`src/rtl/vec_issue_sequencer.sv`:
```
// Vector/scalar issue sequencer sitting behind instruction decode.
// Takes one decoded instruction at a time and steps it over one or more
// cycles, driving register-file and data-memory strobes per element.
//
// state  | meaning
// -------+-------------------------------------------------------------
// S_IDLE | no instruction in flight, ready to accept
// S_RUN  | stepping elements 0..last of the latched instruction
// S_WB   | VLD only: draining the load-latency write-back tail
module vec_issue_sequencer #(
    parameter int VLEN   = 16,
    parameter int LD_LAT = 1
) (
    input  logic       clk,
    input  logic       rst,
    input  logic       instr_valid,
    input  logic [3:0] functype,
    input  logic       v_en,
    input  logic       s_en,
    input  logic [2:0] dstAddr,
    input  logic [2:0] addr1,
    input  logic [2:0] addr2,
    input  logic [3:0] cycleCount,
    input  logic [5:0] offset,
    input  logic [7:0] immediate,
    output logic       ready,
    output logic       busy,
    output logic [2:0] op_dst,
    output logic [2:0] op_src1,
    output logic [2:0] op_src2,
    output logic [3:0] elem_idx,
    output logic [6:0] mem_off,
    output logic       mem_re,
    output logic       mem_we,
    output logic       vrf_we,
    output logic [3:0] vrf_widx,
    output logic       srf_we,
    output logic       srf_hi,
    output logic [7:0] imm_out,
    output logic       done
);

    localparam logic [3:0] FT_VADD   = 4'b0000;
    localparam logic [3:0] FT_VLD    = 4'b0100;
    localparam logic [3:0] FT_VST    = 4'b0101;
    localparam logic [3:0] FT_SLL    = 4'b0110;
    localparam logic [3:0] FT_SLH    = 4'b0111;
    localparam logic [3:0] LAT4      = 4'(LD_LAT);
    localparam logic [3:0] WB_LAST   = 4'(LD_LAT - 1);
    localparam logic [3:0] LAST_ELEM = 4'(VLEN - 1);

    typedef enum logic [1:0] {S_IDLE, S_RUN, S_WB} state_t;

    state_t     state_q, state_d;
    logic [3:0] cnt_q, cnt_d;
    logic [3:0] op_q;
    logic [3:0] last_q;
    logic [5:0] off_q;
    logic       supported;
    logic       accept;
    logic       run_last;
    logic       wb_last;
    logic       unused_en;

    // Operation class comes from functype alone; the enables are redundant here.
    assign unused_en = v_en ^ s_en;

    assign supported = (functype == FT_VADD) || (functype == FT_VLD) ||
                       (functype == FT_VST)  || (functype == FT_SLL) ||
                       (functype == FT_SLH);
    assign run_last  = (state_q == S_RUN) && (cnt_q == last_q);
    assign wb_last   = (state_q == S_WB) && (cnt_q == WB_LAST);
    // ready depends only on registered state so fetch never sees a comb loop.
    assign ready     = (state_q == S_IDLE) || (run_last && (op_q != FT_VLD)) || wb_last;
    // NOP and unsupported opcodes are swallowed without touching any state.
    assign accept    = instr_valid && ready && supported;

    assign busy     = (state_q != S_IDLE);
    assign elem_idx = (state_q == S_WB) ? last_q : cnt_q;
    assign mem_off  = {1'b0, off_q} + {3'b000, elem_idx};

    // State register and element counter.
    always_ff @(posedge clk) begin
        if (rst) begin
            state_q <= S_IDLE;
            cnt_q   <= 4'd0;
        end else begin
            state_q <= state_d;
            cnt_q   <= cnt_d;
        end
    end

    // Instruction field latches, loaded only on an accepted supported op.
    always_ff @(posedge clk) begin
        if (rst) begin
            op_q    <= 4'd0;
            last_q  <= 4'd0;
            off_q   <= 6'd0;
            op_dst  <= 3'd0;
            op_src1 <= 3'd0;
            op_src2 <= 3'd0;
            imm_out <= 8'd0;
        end else if (accept) begin
            op_q    <= functype;
            last_q  <= ((functype == FT_VLD) || (functype == FT_VST)) ? cycleCount : 4'd0;
            off_q   <= offset;
            op_dst  <= dstAddr;
            op_src1 <= addr1;
            op_src2 <= addr2;
            imm_out <= immediate;
        end
    end

    // Next-state: a finishing op may hand straight over to the next one.
    always_comb begin
        state_d = state_q;
        cnt_d   = cnt_q;
        case (state_q)
            S_IDLE: begin
                if (accept) begin
                    state_d = S_RUN;
                    cnt_d   = 4'd0;
                end
            end
            S_RUN: begin
                cnt_d = cnt_q + 4'd1;
                if (run_last) begin
                    cnt_d = 4'd0;
                    if (op_q == FT_VLD) state_d = S_WB;
                    else                state_d = accept ? S_RUN : S_IDLE;
                end
            end
            S_WB: begin
                cnt_d = cnt_q + 4'd1;
                if (wb_last) begin
                    cnt_d   = 4'd0;
                    state_d = accept ? S_RUN : S_IDLE;
                end
            end
            default: begin
                state_d = S_IDLE;
                cnt_d   = 4'd0;
            end
        endcase
    end

    // Strobe decode from the registered state, op class and counter.
    always_comb begin
        mem_re   = 1'b0;
        mem_we   = 1'b0;
        vrf_we   = 1'b0;
        vrf_widx = 4'd0;
        srf_we   = 1'b0;
        srf_hi   = 1'b0;
        done     = 1'b0;
        case (state_q)
            S_RUN: begin
                case (op_q)
                    FT_VADD: vrf_we = 1'b1;
                    FT_SLL:  srf_we = 1'b1;
                    FT_SLH: begin
                        srf_we = 1'b1;
                        srf_hi = 1'b1;
                    end
                    FT_VST:  mem_we = 1'b1;
                    FT_VLD: begin
                        mem_re = 1'b1;
                        if (cnt_q >= LAT4) begin
                            vrf_we   = 1'b1;
                            vrf_widx = cnt_q - LAT4;
                        end
                    end
                    default: ;
                endcase
                done = run_last && (op_q != FT_VLD);
            end
            S_WB: begin
                vrf_we   = 1'b1;
                vrf_widx = LAST_ELEM;
                done     = wb_last;
            end
            default: ;
        endcase
    end

endmodule

```
`config.mk`:
```
export PLATFORM = ihp-sg13g2
export DESIGN_NAME = vec_issue_sequencer
export DESIGN_NICKNAME = d
export VERILOG_FILES = /design/src/rtl/vec_issue_sequencer.sv
export SDC_FILE = /design/constraint.sdc
export NUM_CORES = 1
export LEC_CHECK = 0
export ABC_AREA = 1
export BUFFER_PORTS_ARGS = -buffer_cell sg13g2_buf_4
export CAP_MARGIN = 20
export CORE_MARGIN = 22
export CORE_UTILIZATION = 40
export CTS_CLUSTER_SIZE = 4
export DETAILED_ROUTE_END_ITERATION = 10
export HOLD_SLACK_MARGIN = 0.12
export PLACE_DENSITY = 0.68
export SLEW_MARGIN = 25
export SYNTH_ARGS = -nofsm -noshare
export SYNTH_HDL_FRONTEND = slang
export SYNTH_SLANG_ARGS = --single-unit
```
`constraint.sdc`:
```
create_clock -name clk -period 3.15 [get_ports clk]
set_input_delay 0 -clock clk [delete_from_list [all_inputs] [get_ports clk]]
set_output_delay 0 -clock clk [all_outputs]
set_load 0.1 [all_outputs]
```
==> results of run 1 <==
-- kinds of logic (layout without fill, tap and decap cells) --
logic type      count (synthesis)  in the layout
compound gates                 17             17
xor+xnor                       10             10
buf+inv                        38            158
flops                          37             37
other cells                     1             37
simple gates                  194            194
-- cells in the final DEF (no fill, tap or decap) --
master,n
o21ai_1,10
nand3b_1,23
nand3_1,15
xnor2_1,2
nor3_1,6
a21oi_1,7
inv_1,25
nand4_1,2
and3_1,1
nand2_2,6
nor2b_1,2
and2_1,2
dfrbpq_1,37
buf_1,18
buf_4,82
tiehi,37
xor2_1,8
nor2_1,77
nor2_2,2
inv_4,1
dlygate4sd3_1,32
nand2_1,58
-- where the power goes --
part,switching (mW),internal (mW)
sequential,0.0120,0.666
clock,0.108,0.107
combinational,0.147,0.0943
total,0.267,0.868
-- path summary, 6_finish.rpt --
path	end	cells past startpoint	slack, ps
max	off_q[2]	11	1350
min	last_q[3]	6	130
max reg2reg	off_q[2]	11	1350
min reg2reg	imm_out[3]	2	310
-- per-stage QoR --
step	std cells	hold slack [ps]	util	area, µm²
2_1_floorplan	333	52.72	-	4329
3_3_place_gp	409	164.8	0.5398	5322
3_5_place_dp	409	167.7	0.5398	5322
4_1_cts	453	131.2	0.6077	5991
5_1_grt	453	145.2	0.6077	5991
6_report	453	134.7	0.6077	5991
-- metal layers --
layer	share of wire	wire length, µm	track usage
Metal5	0	0	0
Metal4	0.0027	25	0
Metal3	0.45	4091	0.09800
Metal2	0.55	5073	0.1612
-- area by class of cell --
| cell class | count | area (µm²) | share of cell area |
|---|---|---|---|
| clock inverter | 3 | 16.33 | 0.002726 |
| multi-input combinational | 221 | 1920 | 0.3204 |
| inverter | 23 | 130.6 | 0.02180 |
| tie | 37 | 268.5 | 0.04482 |
| clock buffer | 9 | 130.6 | 0.02180 |
| timing repair buffer | 123 | 1713 | 0.2859 |
| sequential | 37 | 1813 | 0.3025 |
-- sequential cells by signal, indices dropped and copies added (netlist names) --
signal and cells:
imm_out 8, cnt_q 4, last_q 4, op_src1 3, op_src2 3, op_dst 3
state_q 2, op_q 4, off_q 6
-- critical path, cell delays in order (launching register included) --
cell,delay (ps)
dfrbpq_1,280
xor2_1,150
nor2_1,50
and2_1,90
o21ai_1,60
nand3_1,320
and2_1,180
buf_1,140
buf_1,160
buf_1,150
nor2_1,80
nor2_1,50
-- what timing repair did --
action	in CTS	in global routing
hold endpoints to repair	36	0
endpoints found under the setup margin	0	0
resized for setup	0	0
hold buffers	32	0
==> flow_summary_export.csv, run 1 <==
group,metric,value,unit
synthesis,synth_flop_cell,"dfrbpq_1",
sta,drv_fanout,0,
synthesis,synth_comb_area_leader,"simple AND/OR/NAND/NOR gates",
floorplan,die_area,20980,µm²
synthesis,synth_area_per_cell,13.70,µm²
critical_path,worstPathMaxFanout,8,
floorplan,initial_utilization,0.4126,
synthesis,synth_top_area_frac,0.4456,
sta,fmax,554.1,MHz
synthesis,synth_area_leaders,"dfrbpq_1 45%, nor2_1 14%, nand2_1 10%",
floorplan,row_count,26,
min_path,worstHoldPathType,"input port to flop",
synthesis,yosysTopAreaCell,"dfrbpq_1",
global_route,first_global_vias,2349,
floorplan,die_y,144.8,µm
detailed_routing,ant_nets,0,
global_route,grt_use_total,0.06286,
floorplan,coreArea,9859,µm²
sta,maxSlewViolCount,0,
clock_tree,cts_max_level,3,
critical_path,required,3250,ps
global_route,grt_max_degree,9,
synthesis,syn_area,4068,µm²
detailed_routing,wl,9.189,mm
clock_tree,cts.clk_slew.worst_paths,40,ps
place,gp_congestion,0.5619,
place,place_ws,1356,ps
critical_path,startpoint,"cnt_q[0]",
power,irDropWorstVdd,3.086,mV
critical_path,cp_data_arrival_time,1910,ps
min_path,min_from,"functype[3]",
detailed_routing,dr.first_iter.drc_count,108,
clock_tree,tritoncts,"done",
floorplan,taps,0,
synthesis,synth_common_cells,"77 x nor2_1, 58 x nand2_1, 37 x dfrbpq_1",
layout,syn_to_final_growth,47.28,%
power,p_total,1.135,mW
power,leakage,282.5,nW
sta,skew,4.371,ps
sta,rsz0062_at_grt,"no",
synthesis,ys_seq_area_frac,0.4456,
detailed_routing,drcViolationCount,0,
synthesis,synth_compound_area_frac,0.03791,
clock_tree,cts_root_buffer,"buf_4",
clock_tree,cts_buffer_depth,2,
sta,setup_violations,0,
layout,nNetsFinal,488,
floorplan,die_w,144.8,µm
clock_tree,clk_latency,220,ps
clock_tree,cts.sinks,37,
synthesis,yosysMostFrequentCell,"nor2_1",
floorplan,io_pins,76,
layout,n_fill_cell,541,
run,cap_violations,0,
place,hpwl,7.133,mm
critical_path,reg2reg_from,"cnt_q[0]",
sta,worst_pin_slew,358.2,ps
sta,tns,0,ps
detailed_routing,drt-pass1-iter-count,4,
sta,fin_ws,1345,ps
critical_path,cp-end-kind,"flop",
synthesis,synth_mux_area_frac,0,
layout,drive_gt1_frac,0.2009,
synthesis,synthSimpleGateAreaFrac,0.3983,
synthesis,synth_cells,297,
detailed_routing,vias_per_cell,4.753,
critical_path,critPathKind,"flop to flop",
detailed_routing,wl_per_cell,20.28,µm
sta,finalHoldViolCount,0,
global_route,grt_pass1_wl,14.95,mm
power,powerDensity,189.5,nW/µm²
place,io_buffer_count,73,
detailed_routing,vias,2153,
layout,diodes,0,
sta,relSlewSlack,0.8571,
synthesis,synth.distinct_cells,22,
critical_path,cp-start-kind,"flop",
clock_tree,cts-buffers-inserted,9,
synthesis,synth_seq_cells,37,
run_status,run_status,"complete, no violations",
synthesis,yosysWarnings,1,
sta,period_minus_slack,1805,ps
global_route,overflow,0,
sta,fin_crit_sh,0.5730,
synthesis,synth_xor_area_frac,0.03568,
clock_tree,postCtsSetupBuffers,0,
global_route,antenna_found_initial,0,
Note: power is estimated with default switching activity, not from simulation.
==> inputs of run 2 (changes only) <==
==> constraint.sdc (replaced) <==
create_clock -name clk -period 1.75 [get_ports clk]
set_input_delay 0 -clock clk [delete_from_list [all_inputs] [get_ports clk]]
set_output_delay 0 -clock clk [all_outputs]
set_load 0.1 [all_outputs]
==> run 2 against run 1 <==
  * First-iteration DRC count shrank 9.3%
  * Clock-buffer cell count is the same
  * Critical path depth is 2 higher
  * Global-route usage rose by 0.090 points
  * Critical endpoint is now mem_off[5]
  * Non-clock buffer count rose by 2
  * Largest cell class unchanged
  * Wire length grew 1.8%
  * Largest power group unchanged
  * Register-to-register slack got worse by 1100 ps
==> flow_summary_export.csv, run 2 (synthesis results as in run 1) <==
group,metric,value,unit
run_status,run_status,"complete, no violations",
sta,fin_ws,200.1,ps
floorplan,io_pins,76,
run,cap_violations,0,
sta,finalHoldViolCount,0,
layout,top_regs,"imm_out (8), off_q (6)",
critical_path,cp_data_arrival_time,1550,ps
sta,fin_crit_sh,0.8857,
layout,mostFrequentLayoutCells,"82 x buf_4, 75 x nor2_1, 56 x nand2_1, 37 x tiehi, 35 x dfrbpq_1",
global_route,grt_max_degree,9,
clock_tree,cts.clk_slew.worst_paths,40,ps
critical_path,startpoint,"state_q[0]",
detailed_routing,drcViolationCount,0,
critical_path,r2r_slack,290,ps
sta,period_minus_slack,1550,ps
critical_path,critPathKind,"flop to output port",
clock_tree,cts.sinks,37,
detailed_routing,ant_nets,0,
sta,relSlewSlack,0.9104,
layout,nNetsFinal,490,
critical_path,worstPathMaxFanout,8,
global_route,metal3_usage,0.09817,
sta,fmax,645.2,MHz
power,total_switching_power,483.7,µW
critical_path,critPathTopFamily,"simple AND/OR/NAND/NOR gates",
detailed_routing,vias,2230,
sta,setup_violations,0,
detailed_routing,dr.first_iter.drc_count,98,
place,gp_congestion,0.5425,
layout,regMostFlops,"imm_out",
layout,final_common_cell,"buf_4",
power,p_total,2.047,mW
floorplan,initial_utilization,0.4126,
min_path,whs_path_depth,6,
clock_tree,tritoncts,"done",
global_route,grt.busiest_layer,"Metal2",
layout,drive_gt1_frac,0.2154,
power,leakage,276.3,nW
global_route,overflow,0,
power,comb_power_share,0.214,
place,io_buffer_count,73,
floorplan,die_y,144.8,µm
power,power_frac_clock,0.190,
critical_path,cp-end-kind,"output port",
floorplan,die_area,20980,µm²
critical_path,reg2reg_from,"cnt_q[0]",
sta,rsz0062_at_grt,"no",
sta,maxSlewViolCount,0,
clock_tree,cts_root_buffer,"buf_4",
floorplan,taps,0,
sta,worst_pin_slew,224.6,ps
place,hpwl,7.147,mm
min_path,worstHoldPathType,"input port to flop",
critical_path,reg2regPathDepth,10,
critical_path,crit_chain,"inv_4, nand2_2, buf_2, nand2_1, o21ai_1, xor2_1, nand2_1, nand2_2, nand2_2, nand2_2, nand3_1, nand2_2, buf_4",
critical_path,worstSetupEndpoint,"mem_off[5]",
critical_path,required,1750,ps
global_route,first_global_vias,2409,
power,irDropWorstVdd,18.45,mV
critical_path,cpPeakStageDelay,200,ps
detailed_routing,vias_per_cell,4.901,
global_route,grt_use_total,0.06376,
critical_path,cp-start-kind,"flop",
critical_path,worst_path_most_repeated_cell,"nand2_2",
clock_tree,cts_buffer_depth,2,
power,swShare,0.2363,
place,place_ws,100.5,ps
critical_path,cp.depth,13,
clock_tree,cts_max_level,3,
critical_path,cp_num_buf_inv,3,
floorplan,die_w,144.8,µm
sta,skew,3.675,ps
floorplan,row_count,26,
global_route,grtUsagemetal2,0.1651,
power,powerDensity,340.3,nW/µm²
layout,post-route-util,0.6102,
global_route,antenna_found_initial,0,
layout,diodes,0,
layout,n_fill_cell,557,
critical_path,reg2reg_to,"op_src1[1]",
clock_tree,cts-buffers-inserted,9,
place,postPlaceCellArea,5354,µm²
detailed_routing,wl,9.350,mm
sta,tns,0,ps
power,power_frac_seq,0.597,
detailed_routing,wl_per_cell,20.55,µm
global_route,globalRoutemetal4Util,0,
layout,largest_register_ffs,8,
global_route,grt_pass1_wl,15.23,mm
clock_tree,clk_latency,220,ps
layout,syn_to_final_growth,47.90,%
critical_path,slowest_stage,"dfrbpq_2",
layout,fin_area,6017,µm²
power,internal-power,1.563,mW
floorplan,coreArea,9859,µm²
sta,drv_fanout,0,
detailed_routing,drt-pass1-iter-count,4,
[run 2: cell count changes in the layout (fill, tap and decap cells not counted)]
cell,delta
nand2_1,-2
nand2_2,+2
dfrbpq_1,-2
nor2_2,+2
nor2_1,-2
buf_2,+1
dfrbpq_2,+2
buf_1,+2
dlygate4sd3_1,-1
[run 2: worst min-delay path by stage]
stage	slack, ps	endpoint	start
floorplan	50	state_q[1]	rst
global placement	160	cnt_q[1]	rst
detailed placement	170	cnt_q[1]	rst
CTS	130	last_q[3]	functype[3]
global route	150	last_q[2]	functype[3]
finish	140	last_q[2]	functype[3]
[run 2: layer usage]
metal,vias to the layer above,wire length (µm)
Metal5,-,0
Metal4,0,102
Metal3,27,4135
Metal1,1241,-
Metal2,962,5112
[run 2: timing repair]
item / CTS / global route
setup endpoints to repair: 0 / 22
endpoints found under the hold margin: 36 / 0
resized for setup: 0 / 1
hold buffers: 31 / 0
setup buffers: 0 / 1
[run 2: final cells by class]
cell class                      count  area [µm²]  share of cell area
Multi-Input combinational cell    221        1934              0.3215
Tie cell                           37       268.5             0.04463
Clock inverter                      3       16.33            0.002714
Inverter                           23       130.6             0.02171
Timing Repair Buffer              125        1720              0.2859
Clock buffer                        9       130.6             0.02171
Sequential cell                    37        1816              0.3019
[run 2: worst min-delay path, cell delays in order]
cell and delay (ps):
buf_4 70, nor3_1 60, nand2_1 40, nand3_1 80, nand2_1 40, nor2_1 30
[run 2: power groups by stage]
stage	registers [mW]	clock network, mW	logic [mW]
after detailed placement	1.24	0	0.391
after floorplan	1.31	0	0.197
after global placement	1.23	0	0.388
after global routing	1.22	0.435	0.468
final	1.22	0.388	0.438
after CTS	1.22	0.401	0.437
[run 2: through the flow]
| stage | cells | hold WS [ps] |
|---|---|---|
| detailed placement | 411 | 166.0 |
| finish | 455 | 136.1 |
| CTS | 454 | 126.1 |
| global route | 455 | 149.9 |
| global placement | 411 | 164.6 |
| floorplan | 333 | 52.68 |
==> inputs of run 3 (changes only) <==
==> constraint.sdc (replaced) <==
create_clock -name clk -period 1.75 [get_ports clk]
set_input_delay 0.175 -clock clk [delete_from_list [all_inputs] [get_ports clk]]
set_output_delay 0.175 -clock clk [all_outputs]
set_load 0.1 [all_outputs]
==> run 3 against run 2 <==
  * Critical path depth down 1
  * Worst setup slack worse by 110 ps
  * Worst hold slack better by 60 ps
  * Final area shrank 6.2%
  * Utilization fell by 3.8 points
  * Power down 0.44%
  * Wire length is 4.8% lower
  * Flip-flop and latch count is the same
  * Die area is the same
  * Global-route usage fell by 0.41 points
  * Clock-buffer cell count rose by 4
  * Sequential power about the same
  * Largest cell class unchanged
  * Highest routed layer unchanged
==> flow_summary_export.csv, run 3 (synthesis results as in run 1) <==
group,metric,value,unit
run_status,run_status,"complete, no violations",
place,io_buffer_count,73,
critical_path,cp-start-kind,"flop",
clock_tree,cts-buffers-inserted,9,
layout,final_common_cell,"buf_4",
min_path,whs_path_depth,4,
sta,maxSlewViolCount,0,
sta,setup_violations,0,
critical_path,worstPathMaxFanout,7,
floorplan,initial_utilization,0.4126,
clock_tree,cts.sinks,37,
critical_path,critPathKind,"flop to output port",
layout,fin_cells,434,
layout,diodes,0,
floorplan,die_area,20980,µm²
critical_path,r2r_slack,280,ps
sta,skew,5.166,ps
critical_path,cp_num_buf_inv,3,
min_path,min_to,"off_q[4]",
critical_path,reg2reg_to,"imm_out[4]",
detailed_routing,dr.first_iter.drc_count,105,
layout,largest_register_ffs,8,
power,powerDensity,361.2,nW/µm²
layout,nNetsFinal,465,
sta,worst_pin_slew,316.4,ps
detailed_routing,wl_per_cell,20.51,µm
sta,fin_crit_sh,0.9457,
global_route,grt_pass1_wl,14.00,mm
run,cap_violations,0,
sta,drv_fanout,0,
detailed_routing,ant_nets,0,
critical_path,crit_chain,"inv_4, nand2_2, buf_8, nand2_1, o21ai_1, xor2_1, nand2_1, nand2_2, nand2_2, nand2_2, xor2_1, buf_8",
detailed_routing,drcViolationCount,0,
clock_tree,tritoncts,"done",
critical_path,required,1570,ps
floorplan,coreArea,9859,µm²
detailed_routing,drt-pass1-iter-count,4,
floorplan,taps,0,
place,dpl.cell_count,414,
power,irDropWorstVdd,5.383,mV
critical_path,reg2reg_from,"cnt_q[2]",
detailed_routing,vias_per_cell,4.836,
layout,n_fill_cell,587,
global_route,first_global_vias,2229,
sta,holdWs,196.3,ps
clock_tree,cts_root_buffer,"buf_4",
sta,tns,0,ps
floorplan,row_count,26,
global_route,grt_use_total,0.05969,
critical_path,critPathTopFamily,"simple AND/OR/NAND/NOR gates",
sta,relSlewSlack,0.8738,
sta,fmax,604.2,MHz
critical_path,cp-end-kind,"output port",
clock_tree,clk_latency,220,ps
place,gp_congestion,0.5554,
min_path,worstHoldPathType,"input port to flop",
clock_tree,cts_max_level,3,
global_route,grt_max_degree,9,
critical_path,cpPeakStageDelay,200,ps
layout,top_regs,"imm_out (8), off_q (6)",
critical_path,cp_data_arrival_time,1480,ps
floorplan,die_w,144.8,µm
global_route,antenna_found_initial,0,
sta,fin_ws,95.03,ps
sta,period_minus_slack,1655,ps
global_route,overflow,0,
layout,regMostFlops,"imm_out",
detailed_routing,wl,8.901,mm
place,place_ws,238.0,ps
min_path,min_from,"offset[4]",
power,leakage,293.1,nW
place,hpwl,7.294,mm
detailed_routing,vias,2099,
layout,syn_to_final_growth,38.72,%
layout,mostFrequentLayoutCells,"79 x buf_4, 75 x nor2_1, 54 x nand2_1, 37 x tiehi, 34 x dfrbpq_1",
layout,drive_gt1_frac,0.2327,
floorplan,io_pins,76,
clock_tree,cts_buffer_depth,2,
critical_path,reg2regPathDepth,12,
critical_path,worst_path_most_repeated_cell,"nand2_2",
floorplan,die_y,144.8,µm
critical_path,slowest_stage,"dfrbpq_2",
clock_tree,cts.clk_slew.worst_paths,40,ps
sta,finalHoldViolCount,0,
## run 3: cell count changes in the layout (fill, tap and decap cells not counted), sizes merged
cell,delta
buf,+9
dlygate4sd3,-30
## run 3: routing by layer
metal	vias to the layer above	wire length (µm)	GRT usage
Metal3	22	4284	0.09718
Metal4	0	91	0
Metal2	879	4524	0.1476
Metal5	-	0	0
Metal1	1198	-	-
## run 3: worst min-delay path: stages
cell	delay, ps
buf_4	50
nand3b_1	90
nand2_1	40
nor2_1	30
## run 3: worst max-delay path by stage
stage	to	start	slack, ps	cells after the start
3_5_place_dp	mem_off[5]	state_q[0]	240	13
3_3_place_gp	mem_off[5]	state_q[0]	280	13
4_1_cts	mem_off[4]	state_q[0]	10	12
2_1_floorplan	mem_off[4]	state_q[0]	-810	10
5_1_grt	mem_off[4]	state_q[1]	-0.3	9
6_report	mem_off[4]	state_q[0]	100	12
## run 3: metrics by stage
step | instance area (µm²) | utilization | power, mW
global placement | 5383 | 0.5460 | 1.623
finish | 5643 | 0.5723 | 2.038
detailed placement | 5383 | 0.5460 | 1.629
CTS | 5610 | 0.5690 | 2.054
floorplan | 4355 | - | 1.507
global route | 5643 | 0.5723 | 2.118
## run 3: final cells by class
| class | count | area (µm²) | share of cell area |
|---|---|---|---|
| clock buffers | 13 | 159.7 | 0.02830 |
| clock inverters | 3 | 16.33 | 0.002894 |
| inverters | 23 | 130.6 | 0.02315 |
| multi-input cells | 221 | 1941 | 0.3441 |
| flip-flops and latches | 37 | 1818 | 0.3222 |
| tie cells | 37 | 268.5 | 0.04759 |
| repair buffers | 100 | 1308 | 0.2318 |
## run 3: repair_timing
action / 4_1_cts / 5_1_grt
endpoints found under the hold margin: 6 / 0
setup buffers: 1 / 2
pin swaps: 1 / 3
endpoints found under the setup margin: 3 / 4
gates resized for setup: 3 / 3
hold buffers: 1 / 0
## run 3: power breakdown
group          internal, mW  switching (mW)
clock network         0.219           0.200
registers              1.20          0.0217
logic                 0.138           0.259
